## src/rtl/uart_autobaud_ctrl.sv

```systemverilog
// Auto-baud controller: times a host 0x55 sync character on Rx and derives the
// 16x-oversampling divider for the baud-rate generator.
module uart_autobaud_ctrl #(
   parameter int DEFAULT_DIV = 325,
   parameter int MIN_DIV     = 4,
   parameter int IDLE_CLKS   = 16,
   parameter int MAX_SEG     = 1048575
) (
   input  logic        Clk,
   input  logic        Rst,
   input  logic        Rx,
   input  logic        Start,
   output logic [15:0] BaudRate,
   output logic        Busy,
   output logic        Locked,
   output logic        Done,
   output logic        Error
);

   localparam logic [2:0] ST_IDLE       = 3'd0;
   localparam logic [2:0] ST_ARM        = 3'd1;
   localparam logic [2:0] ST_WAIT_START = 3'd2;
   localparam logic [2:0] ST_MEASURE    = 3'd3;
   localparam logic [2:0] ST_WAIT_STOP  = 3'd4;
   localparam logic [2:0] ST_CALC       = 3'd5;
   localparam logic [2:0] ST_ERR        = 3'd6;

   // One spare bit so a segment can run up to 1.5x a MAX_SEG-long start bit
   localparam int CNT_W = $clog2(MAX_SEG + 1) + 1;
   localparam int RUN_W = $clog2(IDLE_CLKS + 1);

   logic [2:0]       state;
   logic             rx_m, rx_s, rx_d;
   logic [RUN_W-1:0] run_cnt;
   logic [CNT_W-1:0] seg;
   logic [CNT_W-1:0] seg0;
   logic [23:0]      tot;
   logic [23:0]      t8;
   logic [3:0]       edge_idx;

   logic             rx_edge, rx_fall;
   logic [CNT_W-1:0] seg_len;
   logic [CNT_W-1:0] win_lo;
   logic [CNT_W:0]   win_hi;
   logic             in_window, above_window, seg_max;
   logic [17:0]      div;
   logic             div_ok;

   assign rx_edge = rx_s ^ rx_d;
   assign rx_fall = rx_d & ~rx_s;

   // Widths count the edge cycle itself, so a segment of W clocks measures W
   assign seg_len      = seg + CNT_W'(1);
   assign win_lo       = seg0 >> 1;
   assign win_hi       = {1'b0, seg0} + {2'b00, seg0[CNT_W-1:1]};
   assign in_window    = (seg_len >= win_lo) && ({1'b0, seg_len} <= win_hi);
   assign above_window = {1'b0, seg_len} > win_hi;
   assign seg_max      = (seg == CNT_W'(MAX_SEG));

   assign div    = 18'(({1'b0, t8} + 25'd64) >> 7);
   assign div_ok = (div >= 18'(MIN_DIV)) && (div <= 18'd65535);

   assign Busy = (state != ST_IDLE);

   always_ff @(posedge Clk) begin
      if (Rst) begin
         rx_m     <= 1'b1;
         rx_s     <= 1'b1;
         rx_d     <= 1'b1;
         state    <= ST_IDLE;
         run_cnt  <= '0;
         seg      <= '0;
         seg0     <= '0;
         tot      <= '0;
         t8       <= '0;
         edge_idx <= '0;
         BaudRate <= 16'(DEFAULT_DIV);
         Locked   <= 1'b0;
         Done     <= 1'b0;
         Error    <= 1'b0;
      end else begin
         rx_m <= Rx;
         rx_s <= rx_m;
         rx_d <= rx_s;
         Done <= 1'b0;
         case (state)
            ST_IDLE: begin
               if (Start) begin
                  Error   <= 1'b0;
                  Locked  <= 1'b0;
                  run_cnt <= '0;
                  state   <= ST_ARM;
               end
            end
            ST_ARM: begin
               if (!rx_s)
                  run_cnt <= '0;
               else if (run_cnt == RUN_W'(IDLE_CLKS - 1))
                  state <= ST_WAIT_START;
               else
                  run_cnt <= run_cnt + RUN_W'(1);
            end
            ST_WAIT_START: begin
               if (rx_fall) begin
                  seg      <= '0;
                  tot      <= '0;
                  edge_idx <= '0;
                  state    <= ST_MEASURE;
               end
            end
            ST_MEASURE: begin
               seg <= seg + CNT_W'(1);
               tot <= tot + 24'd1;
               if (rx_edge) begin
                  seg      <= '0;
                  edge_idx <= edge_idx + 4'd1;
                  if (edge_idx == 4'd0)
                     seg0 <= seg_len;
                  else if (!in_window)
                     state <= ST_ERR;
                  else if (edge_idx == 4'd7) begin
                     t8    <= tot + 24'd1;
                     state <= ST_WAIT_STOP;
                  end
               end else if (edge_idx == 4'd0) begin
                  if (seg_max)
                     state <= ST_ERR;
               end else if (above_window) begin
                  state <= ST_ERR;
               end
            end
            ST_WAIT_STOP: begin
               seg <= seg + CNT_W'(1);
               if (rx_edge)
                  state <= in_window ? ST_CALC : ST_ERR;
               else if (above_window)
                  state <= ST_ERR;
            end
            ST_CALC: begin
               if (div_ok) begin
                  BaudRate <= div[15:0];
                  Locked   <= 1'b1;
                  Done     <= 1'b1;
                  state    <= ST_IDLE;
               end else begin
                  state <= ST_ERR;
               end
            end
            ST_ERR: begin
               Error <= 1'b1;
               state <= ST_IDLE;
            end
            default: state <= ST_IDLE;
         endcase
      end
   end

endmodule

```

## config.mk

```make
export PLATFORM = ihp-sg13g2
export DESIGN_NAME = uart_autobaud_ctrl
export DESIGN_NICKNAME = d
export VERILOG_FILES = /design/src/rtl/uart_autobaud_ctrl.sv
export SDC_FILE = /design/constraint.sdc
export NUM_CORES = 1
export LEC_CHECK = 0
export BUFFER_PORTS_ARGS = -buffer_cell sg13g2_buf_2
export CORE_ASPECT_RATIO = 1.2
export CORE_MARGIN = 22
export CORE_UTILIZATION = 54
export CTS_BUF_LIST = sg13g2_buf_4 sg13g2_buf_8 sg13g2_buf_16
export CTS_CLUSTER_DIAMETER = 60
export DETAILED_ROUTE_END_ITERATION = 8
export GPL_TIMING_DRIVEN = 1
export PLACE_DENSITY = 0.71
export SLEW_MARGIN = 20
export SYNTH_ARGS = -nofsm -noshare
export SYNTH_HDL_FRONTEND = slang
export SYNTH_SLANG_ARGS = --single-unit
```

## constraint.sdc

```tcl
create_clock -name Clk -period 6.9 [get_ports Clk]
set_clock_uncertainty 0.2 [all_clocks]
set_input_delay 0.69 -clock Clk [delete_from_list [all_inputs] [get_ports Clk]]
set_output_delay 0.69 -clock Clk [all_outputs]
set_load 0.01 [all_outputs]
```

; Word level (Yosys, flattened, before mapping)
; Cells that the tools add are included.
[word_totals]
regBits = 124
input_bits = 4
output_inout_bits = 20
word_cells = 102
[classes]
add_sub_neg = 6
magnitude_cmp = 5
n_eq_ne = 19
n_mux = 32
bitwise_logic = 5
n_reduce_logical = 21
[op_table]
columns = cell, count
row1 = one-hot mux 21 bit (3 select lines), 1
row2 = one-hot mux 24 bit (2 select lines), 1
row3 = 2-to-1 mux 21 bit, 2
row4 = 2-to-1 mux 3 bit, 13
row5 = adder 24 x 7 -> 25 bit (second input constant), 1
row6 = adder 24 x 1 -> 24 bit (second input constant), 1
row7 = 2-to-1 mux 24 bit, 1
row8 = adder 21 x 20 -> 22 bit, 1
row9 = greater-than comparator 21 x 22 -> 1 bit, 1
row10 = less-or-equal comparator 21 x 22 -> 1 bit, 1
row11 = adder 21 x 1 -> 21 bit (second input constant), 1
row12 = equality test 21 x 20 -> 1 bit (second input constant), 1
row13 = >= comparator 21 x 20 -> 1 bit, 1
row14 = >= comparator 18 x 3 -> 1 bit (second input constant), 1
row15 = less-or-equal comparator 18 x 16 -> 1 bit (second input constant), 1
row16 = one-hot mux 3 bit (6 select lines), 1
row17 = 2-to-1 mux 5 bit, 3
row18 = != test 2 bit (second input constant), 6
row19 = AND reduction 3 bit, 4
row20 = one-hot mux 5 bit (2 select lines), 1
row21 = equality test 3 bit (second input constant), 3
row22 = != test 3 bit (second input constant), 3
row23 = 2-to-1 mux 4 bit, 2
row24 = one-hot mux 4 bit (2 select lines), 1
row25 = 22 further kinds, 36

; Depth between registers and ports, before layout
; Gate-level depths: netlist (run 1).
[logic_depth]
word_depth = 7
mapped_depth = 19
depth_no_buf = 13

; Worst setup path before layout (run 1)
; Ideal clock, no wire load.
[synth_timing]
path_type = register to register
start = reg seg[7]
end = reg t8[20]
arrival_time_ps = 2168
required_ps = 6570
setup_slack_ps = 4402
stages_incl_launch_ff = 19
n_path_buf = 5
period_less_slack_ps = 2498
cell_sequence = dfrbpq_1 > buf_16 > nand4_1 > buf_1 > or4_1 > xor2_1 > a22oi_1 > o21ai_1 > nand4_1 > o21ai_1 > and4_1 > buf_1 > nand2b_1 > a21oi_1 > o21ai_1 > buf_8 > buf_16 > nor2b_1 > nor3_2
[synth_via]
elab_chain_cells = 4
elab_cells_between_ends = 5
cone_classes = 1 x add/sub / 2 x order compare / 2 x reduce/logical
[synth_lines]
columns = element, line_no
row1 = from (decl), 35  ; logic [CNT_W-1:0] seg;
row2 = from (signal assigned), 112  ; seg <= seg + CNT_W'(1);
row3 = from (signal assigned), 133  ; seg <= seg + CNT_W'(1);
row4 = adder 21 x 1 -> 21 bit (*), 53  ; assign seg_len = seg + CNT_W'(1);
row5 = less-or-equal comparator 21 x 22 -> 1 bit or >= comparator 21 x 20 -> 1 bit (tied branches), 56  ; assign in_window = (seg_len >= win_lo) && ({1'b0, seg_len} <= win_hi);
row6 = logical AND 1 bit (*), 56
row7 = AND reduction 5 bit (no source line) (*), -
row8 = to (signal assigned), 122  ; t8 <= tot + 24'd1;
row9 = to (decl), 38  ; logic [23:0] t8;
; Every way passes the cells marked *; elsewhere a longest branch is shown, timed or not.
; A chain may end at the register's enable or synchronous reset.

; Worst setup path in the final report (run 1)
[layout_timing]
start = reg seg0[3]
end = reg t8[9]
[layout_via]
elab_chain_cells = 4
elab_cells_between_ends = 5
cone_classes = 1 x add/sub / 2 x order compare / 2 x reduce/logical
[layout_lines]
columns = element, line_no
row1 = from (decl), 36  ; logic [CNT_W-1:0] seg0;
row2 = from (signal assigned), 118  ; seg0 <= seg_len;
row3 = adder 21 x 20 -> 22 bit, 55  ; assign win_hi = {1'b0, seg0} + {2'b00, seg0[CNT_W-1:1]};
row4 = less-or-equal comparator 21 x 22 -> 1 bit, 56
row5 = logical AND 1 bit (*), 56
row6 = AND reduction 5 bit (no source line) (*), -
; Marks and branches as above.

==> run metrics, run 1 <==
outcome=finished with violations; violated checks=fanout limit; via count=roughly 9,500; Congestion Overflow GR=0; syn_area_per_cell=~13 um2; number of synthesized register bits=~120; final hold vios=0; # Taps=0; global-route usage over all layers=0.0898; non-filler instance count after layout=1,479; Metal4 WL=1690 um; relative slew slack=0.788; unrepaired setup endpoints after global routing=no; most used cell, CP=buf_1; Tmin final=around 3.6 ns; endpoint type of the worst setup path=flip-flop; CP peak stage delay=around 0.45 ns; layout cell share with drive strength beyond 1=0.0656; diode count=0; CTS Hold Buffers Added=0; CTS tree=done; Worst EP required=6.93 ns; Worst-Margin Slew=approximately 0.53 ns; Routed wire per std cell=23.1 um; initial cell density of the core=0.545; DR pass1 iterations=5; Hold WC Path Type=flip-flop to flip-flop; crit path max fanout=8; fmax=277 MHz; wl on Metal2=19,900 um; Worst-Skew Late Latency=0.37 ns; drt total wl=between 30,000 and 40,000 um; Core ar.=about 0.032 mm2; Yosys cell types=40; maxcap violations=0; vias in the first global route=between 8,000 and 9,000; clk sinks=118; CTS Buf Count=approximately 50; DP Wirelength=roughly 26,000 um; final instance area=a little under 0.02 mm2; setup tns final=0 ns; Yosys top cell area share=0.328; maximum vdd ir drop=8.50 mV; Die Y=around 240 um; antenna-violating nets left=0; largest net degree at the start of global routing=17; Worst-path clk slew=~0.02 ns; io pins=24; nets@finish=between 1,000 and 1,500; commonest cells after routing, fill and taps aside=198 x nor2_1, 118 x dfrbpq_1, 118 x tiehi, 112 x o21ai_1, 94 x nand2_1; Synth Flop Type=dfrbpq_1; filler instances=around 1,800; initial antenna violation count=0; Cells after DPL=about 1,400; critical path's slowest cell=a221oi_1; static leakage=890 nW; first-pass GRT wire length=approximately 55,000 um; Seq/Total Area, Yosys=0.328; PD cells=between 100 and 150 mW/mm2; Metal3 Wirelength=12,600 um; Synth area leader=dfrbpq_1; Max Slew Vio Count=0; Port-buffer cells=23; Worst setup SP type=flip-flop; CP Class=flip-flop to flip-flop; RD Place Congestion=between 0.4 and 0.5; Die W=approximately 210 um; DIE AREA=around 0.051 mm2; Yosys warning count=1; CP arrival=between 3 and 4 ns; post-cts resize count=0; Final Setup Violations=0; Area growth syn-to-layout=10.4%; fin crit share=0.523; 1st-iter DRT viols=660; CTS Buffer Depth=3; clk root buf=buf_8; Post-Synthesis Cells=about 1,300; Row Count=between 50 and 60; postcts setup bufs=0; top cells by area, synth=dfrbpq_1 33%, nor2_1 8.1%, o21ai_1 5.8%; CP Cell Sequence=buf_1, nand4_1, and4_1, a221oi_1, mux2_1, xnor2_1, o21ai_1, a221oi_1, o21ai_1, a221oi_1, and4_1, o21ai_1, buf_1, buf_1, buf_1, nor2b_1, nor3_1; Max H-tree Level=5; Post-DP Area=roughly 0.018 mm2; mapped cell area=around 0.018 mm2; max-fanout violation count=1; Residual DRC=0; most common cell after layout, fill and taps aside=nor2_1; vias per std cell=6.41
## stage by stage
stage / hold slack (ns) / total power, mW / util / worst slack (ns)
after floorplan: 0.0582 / 1.04 / - / 4.40
after global placement: 0.0737 / 1.07 / 0.553 / 3.45
after detailed placement: 0.0767 / 1.07 / 0.553 / 3.38
after CTS: 0.0855 / 2.04 / 0.602 / 3.29
after global routing: 0.0951 / 2.09 / 0.602 / 2.90
final: 0.0836 / 2.03 / 0.602 / 3.29
## routing by layer
layer | vias to the layer above | track usage | share of wire
Metal1 | 4828 | - | -
Metal2 | 4355 | 0.261 | 0.58
Metal3 | 290 | 0.115 | 0.37
Metal4 | 2 | 0.00176 | 0.049
Metal5 | - | 0 | 0.00023
## path summary, 6_finish.rpt
path              cells after the start    start  slack [ns]     end
setup / recovery                     17  seg0[3]        3.29   t8[9]
hold / removal                        2   tot[5]        0.08  tot[5]
setup reg to reg                     17  seg0[3]        3.29   t8[9]
hold reg to reg                       2   tot[5]        0.08  tot[5]
## power by group
group          internal [mW]  switching (mW)
logic                 0.0402          0.0864
registers              0.932         0.00549
clock network          0.690           0.278
total                   1.66           0.370
## registers in the layout, indices dropped and copies added (netlist names)
register	flops
Error	1
rx_d	1
Locked	1
seg0	21
rx_s	1
seg	21
state	3
t8	18
run_cnt	5
BaudRate	16
edge_idx	4
tot	24
rx_m	1
Done	1
## final cells by class
class | count | area [um2] | area share
multi-input combinational | 1030 | 10200 | 0.523
sequential | 118 | 5780 | 0.297
clock buffer | 49 | 1500 | 0.0773
tie | 118 | 856 | 0.0440
timing repair buffer | 112 | 855 | 0.0439
inverter | 42 | 230 | 0.0118
clock inverter | 10 | 54.4 | 0.00280
## critical path: cells and delay by family (launching register included)
kind	cells	cell delay, ns
AO/OA/AOI/OAI	6	1.27
AND/OR/NAND/NOR	5	0.72
buffers and inverters	4	0.61
multiplexers	1	0.27
flip-flops	1	0.25
XOR/XNOR	1	0.15
## cells in the mapped netlist, drive strengths merged (15+ instances only)
master / number
a22oi: 42
buf: 129
nor3: 68
a221oi: 29
nor2b: 45
nand3: 48
or2: 23
xor2: 32
a21o: 35
nor4: 15
and2: 35
o21ai: 112
dfrbpq: 118
nand4: 23
nand2: 94
inv: 42
a21oi: 86
xnor2: 53
nor2: 199
nand2b: 20
nand3b: 28
## logic make-up after synthesis
kind of cell / count (synthesis) / synth area share
and+or+nand+nor: 633 / 0.322
AOI/OAI and AO/OA: 304 / 0.177
buffers and inverters: 171 / 0.0944
DFF: 118 / 0.328
xor gates and xnor gates: 85 / 0.0700
muxes: 8 / 0.00833
other: 1 / 0.000411
Power figures use the tool's default switching activity.
==> run 2: changes to the inputs <==
- ABC_AREA: unset -> 1
- PLACE_DENSITY: 0.71 -> 0.75
- clock period: 6.9 -> 3.1 ns (I/O delays scaled with it)
==> run 2 against run 1 <==
The run still ends with fanout limit unresolved. Combinational power grew to 3.7 times the previous value. Wire length is 32% lower. Register-to-register slack worse by 3.1 ns. First-iteration DRC count is 48% lower. Worst hold slack worse by 0.018 ns. Flip-flop and latch count stayed put. Die area is 18% lower. Sequential share of layout area is 4.9 points higher. Clock-buffer cell count stayed put.
==> run metrics, run 2 <==
max FFs per register=24; commonest cells after routing, fill and taps aside=174 x nand2_1, 118 x tiehi, 116 x inv_1, 113 x dfrbpq_1, 101 x nor2_1; syn_area_per_cell=between 10 and 15 um2; largest reg by FF count=tot; WHS=between 0.06 and 0.07 ns; Hold WC Path Type=flip-flop to flip-flop; outcome=finished with violations; Port-buffer cells=23; Worst-Skew Late Latency=roughly 0.37 ns; violated checks=fanout limit; crit path max fanout=8; first-pass GRT wire length=roughly 38,000 um; Worst EP required=3.15 ns; clk root buf=buf_8; diode count=0; CP peak stage delay=roughly 0.19 ns; CP arrival=about 3 ns; drt total wl=23,200 um; global-route usage over all layers=0.0748; vias in the first global route=6,514; DR pass1 iterations=5; Residual DRC=0; Yosys cell types=34; Worst setup SP type=flip-flop; most used cell, CP=nand2_2; non-filler instance count after layout=roughly 1,200; antenna-violating nets left=0; endpoint type of the worst setup path=flip-flop; RD Place Congestion=roughly 0.48; fin util=0.659; Congestion Overflow GR=0; post-layout total power=4.74 mW; wl on Metal2=~14,000 um; Worst-Margin Slew=roughly 0.44 ns; relative slew slack=0.823; Final Setup Violations=0; top cells by area, synth=dfrbpq_1 42%, nand2_1 9.5%, nor2_1 5.4%; Die Y=around 220 um; DP Wirelength=17,200 um; most common cell after layout, fill and taps aside=nand2_1; clk sinks=around 120; mapped cell area=0.0138 mm2; vias per std cell=about 5.5; number of synthesized register bits=118; Row Count=46; most frequent cells after synthesis=182 x nand2_1, 118 x dfrbpq_1, 107 x inv_1, 103 x nor2_1, 80 x a21oi_1; maxcap violations=0; DIE AREA=0.0417 mm2; # Taps=0; via count=6,873; initial antenna violation count=0; io pins=24; Seq/Total Area, Yosys=0.418; static leakage=between 600 and 700 nW; Yosys top cell area share=0.418; Die W=roughly 190 um; Yosys warning count=1; Max H-tree Level=5; Tmin final=about 3 ns; unrepaired setup endpoints after global routing=yes; Metal3 Wirelength=around 8500 um; Metal4 WL=between 900 and 1000 um; Synth Flop Type=dfrbpq_1; Max Slew Vio Count=0; fmax=roughly 340 MHz; max-fanout violation count=1; CTS Buffer Depth=3; PD cells=283 mW/mm2; Core ar.=around 0.025 mm2; 1st-iter DRT viols=roughly 340; count leader, synth=nand2_1; Area growth syn-to-layout=20.8%; Synth area leader=dfrbpq_1; CTS Buf Count=just under 50; Post-DP Area=0.0148 mm2; reg2reg setup slack=0.15 ns; fin crit share=0.953; Cells after DPL=1,165; Post-Synthesis Cells=roughly 1,000; critical path's slowest cell=dfrbpq_2; initial cell density of the core=0.546; nets@finish=~1,200; CP Class=flip-flop to flip-flop; Routed wire per std cell=roughly 19 um; Worst-path clk slew=approximately 0.02 ns; layout cell share with drive strength beyond 1=0.129; final instance area=0.0167 mm2; Largest regs=tot (24), seg0 (21), seg (21); largest net degree at the start of global routing=17; final hold vios=0; maximum vdd ir drop=just over 9 mV; CTS tree=done
run 2: cell count changes after synthesis, moves of 25 or more:
cell and delta:
nand3b_1 -26, nand2_1 +88, nor2_1 -95, buf_1 -39
nor2b_1 -25, o21ai_1 -47, inv_1 +66, and2_1 -29
a21o_1 -32, a221oi_1 -26
run 2: cells by family after synthesis:
kind of cell | count (synthesis) | share of synthesized area
other | 1 | 0.000524
buffers and inverters | 168 | 0.0889
AO/OA/AOI/OAI | 187 | 0.129
AND/OR/NAND/NOR | 465 | 0.281
flip-flops | 118 | 0.418
XOR/XNOR | 79 | 0.0829
run 2: power by group:
group          switching [mW]  internal, mW
sequential             0.0249          2.10
clock                   0.611          1.54
combinational           0.315         0.152
total                   0.951          3.79
run 2: path summary, 6_finish.rpt:
check,startpoint,depth (start not counted),to
setup / recovery,seg[3],25,t8[13]
hold / removal,rx_m,1,rx_s
setup reg to reg,seg[3],25,t8[13]
hold reg to reg,rx_m,1,rx_s
run 2: area by class of cell:
cell class,count,area (um2)
clock inverter,10,54.4
multi-input combinational,731,6910
fill,1271,8650
tie,118,856
clock buffer,49,1500
inverter,113,655
timing repair buffer,108,953
sequential,118,5790
run 2: critical path: cells and delay by family, from the launching register on:
kind / cells / cell delay, ns
XOR/XNOR: 1 / 0.19
buffers and inverters: 3 / 0.33
flip-flops: 1 / 0.19
AND/OR/NAND/NOR: 21 / 1.92
run 2: per-layer routing:
layer | up-vias | global-route usage | share of wire
Metal3 | 195 | 0.0996 | 0.36
Metal4 | 2 | 0.00227 | 0.043
Metal2 | 2957 | 0.211 | 0.59
Metal5 | - | 0 | 0.00060
Metal1 | 3719 | - | -
run 2: stage by stage:
| stage | TNS (ns) | setup slack, ns |
|---|---|---|
| floorplan | 0 | 0.337 |
| global placement | 0 | 0.0271 |
| detailed placement | -0.133 | -0.0294 |
| CTS | 0 | 0.00981 |
| global route | -1.73 | -0.128 |
| finish | 0 | 0.146 |
run 2: timing repair:
| action | CTS | global route |
|---|---|---|
| setup buffers | 0 | 21 |
| cloned | 0 | 0 |
| pin swaps | 0 | 16 |
| gates resized for setup | 3 | 36 |
| setup endpoints to repair | 8 | 42 |
| hold endpoints to repair | 4 | 0 |
| hold buffers | 2 | 0 |
==> run 3: changes to the inputs <==
- PLACE_DENSITY: 0.75 -> unset
- PLACE_DENSITY_LB_ADDON: unset -> 0.12
==> run 3 against run 2 <==
The run still ends with fanout limit unresolved. Wire length is 4.5% lower. Clock power hardly changed. Die area stayed put. Design area is 0.49% lower. Register-to-register slack better by 0.06 ns. Critical endpoint is now t8[9]. Sequential share of layout area is 0.17 points higher. Worst hold slack better by 0.0022 ns. Highest routed layer is now Metal4. Cell count is 0.56% lower.
==> run metrics, run 3 (synthesis gave the netlist of run 2 again) <==
maxcap violations=0; Port-buffer cells=23; initial cell density of the core=0.546; Area growth syn-to-layout=20.3%; nets@finish=about 1,200; worst setup margin=roughly 0.20 ns; clk sinks=between 100 and 150; vias per std cell=5.29; relative slew slack=0.883; Worst-Skew Late Latency=roughly 0.36 ns; Tmin final=2.90 ns; Switching Fraction=0.198; DIE AREA=0.0417 mm2; outcome=finished with violations; io pins=24; initial antenna violation count=0; max-fanout violation count=1; DP Wirelength=approximately 17,000 um; largest net degree at the start of global routing=17; max FFs per register=24; global-route usage over all layers=0.0733; # Taps=0; diode count=0; filler instances=about 1,300; endpoint type of the worst setup path=flip-flop; clk root buf=buf_8; Metal3 usage=0.105; antenna-violating nets left=0; Congestion Overflow GR=0; Switching Power=between 0.9 and 1 mW; final hold vios=0; Int Power=between 3 and 4 mW; Worst-Margin Slew=0.294 ns; Residual DRC=0; area of the multi-input gates=between 0.006 and 0.007 mm2; CTS Buf Count=49; most common cell after layout, fill and taps aside=nand2_1; violated checks=fanout limit; sequential share of power=0.451; Final Setup Violations=0; first-pass GRT wire length=approximately 37,000 um; Hold WC Path Type=flip-flop to flip-flop; Die Y=219 um; DR pass1 iterations=4; Row Count=between 40 and 50; Routed wire per std cell=approximately 18 um; layout cell share with drive strength beyond 1=0.126; Metal4 Usage GRT=0.00108; busiest grt layer=Metal2; Max H-tree Level=5; Worst-path clk slew=0.02 ns; WHS=a little under 0.07 ns; PD cells=283 mW/mm2; fin util=0.656; fin crit share=0.934; post-layout total power=roughly 4.7 mW; largest reg by FF count=tot; worst slack, placed=-0.00833 ns; Metal2 Resource Use GR=0.198; Die W=around 190 um; maximum vdd ir drop=~19 mV; 1st-iter DRT viols=between 200 and 300; drt total wl=22,200 um; Logic pwr share=0.095; Clock power frac=0.454; register area=about 0.0058 mm2; vias in the first global route=between 6,000 and 7,000; Largest regs=tot (24), seg0 (21), seg (21); crit path max fanout=8; Core ar.=0.0254 mm2; Max Slew Vio Count=0; CP arrival=2.94 ns; CP Class=flip-flop to flip-flop; fmax=approximately 350 MHz; Worst setup SP type=flip-flop; Worst EP required=3.14 ns; RD Place Congestion=0.485; static leakage=around 630 nW; via count=roughly 6,600; CTS tree=done; CTS Buffer Depth=3; commonest cells after routing, fill and taps aside=177 x nand2_1, 118 x tiehi, 116 x inv_1, 113 x dfrbpq_1, 101 x nor2_1
-- run 3: path summary, 6_finish.rpt --
path,end,slack [ns],cells past startpoint,from
setup / recovery,t8[9],0.20,27,seg[0]
hold / removal,rx_s,0.07,1,rx_m
setup reg to reg,t8[9],0.20,27,seg[0]
hold reg to reg,rx_s,0.07,1,rx_m
-- run 3: metrics by stage --
| stage | instances | cell area, um2 | setup TNS [ns] |
|---|---|---|---|
| after floorplan | 1135 | 14700 | 0 |
| after global placement | 1162 | 14800 | 0 |
| after detailed placement | 1162 | 14800 | -0.00833 |
| after CTS | 1223 | 16400 | 0 |
| after global routing | 1240 | 16600 | -0.454 |
| final | 1240 | 16600 | 0 |
-- run 3: power groups by stage --
stage	Combinational [mW]	Clock, mW	Sequential [mW]
final	0.449	2.14	2.12
after global routing	0.513	2.25	2.13
after CTS	0.445	2.16	2.12
after detailed placement	0.440	0	2.14
after global placement	0.439	0	2.14
after floorplan	0.365	0	2.12
-- run 3: area by class of cell --
cell class	count	share of cell area
inverter	113	0.0394
sequential	118	0.348
clock inverter	10	0.00327
clock buffer	49	0.0904
timing repair buffer	101	0.0533
multi-input combinational	731	0.414
tie	118	0.0514
-- run 3: per-layer routing --
metal,routed length (um),part of all wire
Metal2,13000,0.59
Metal3,8580,0.39
Metal4,552,0.025
Metal5,0,0
-- run 3: timing repair --
item | CTS | global route
hold endpoints to repair | 4 | 0
hold buffers | 2 | 0
pin swaps | 0 | 16
setup buffers | 0 | 17
resized for setup | 1 | 30
setup endpoints to repair | 4 | 42
-- run 3: worst max-delay path, cell delays in order (launching register included) --
cell      delay (ns)
dfrbpq_1        0.19
nand4_1         0.16
nor2_2          0.11
nand2_2         0.07
nor2b_2         0.07
nand2_2         0.07
nor2b_2         0.07
nand4_1         0.10
buf_2           0.11
nor3_2          0.14
nand4_1         0.15
buf_1           0.10
xnor2_1         0.16
inv_2           0.07
nand2_2         0.05
nand3_1         0.11
nor3_1          0.12
nor2b_1         0.06
nand2_2         0.04
nand2_2         0.04
nand2_2         0.03
nand2_2         0.04
nand2_2         0.04
nand3_1         0.12
buf_8           0.13
buf_2           0.10
nor2_1          0.08
nor3_2          0.05
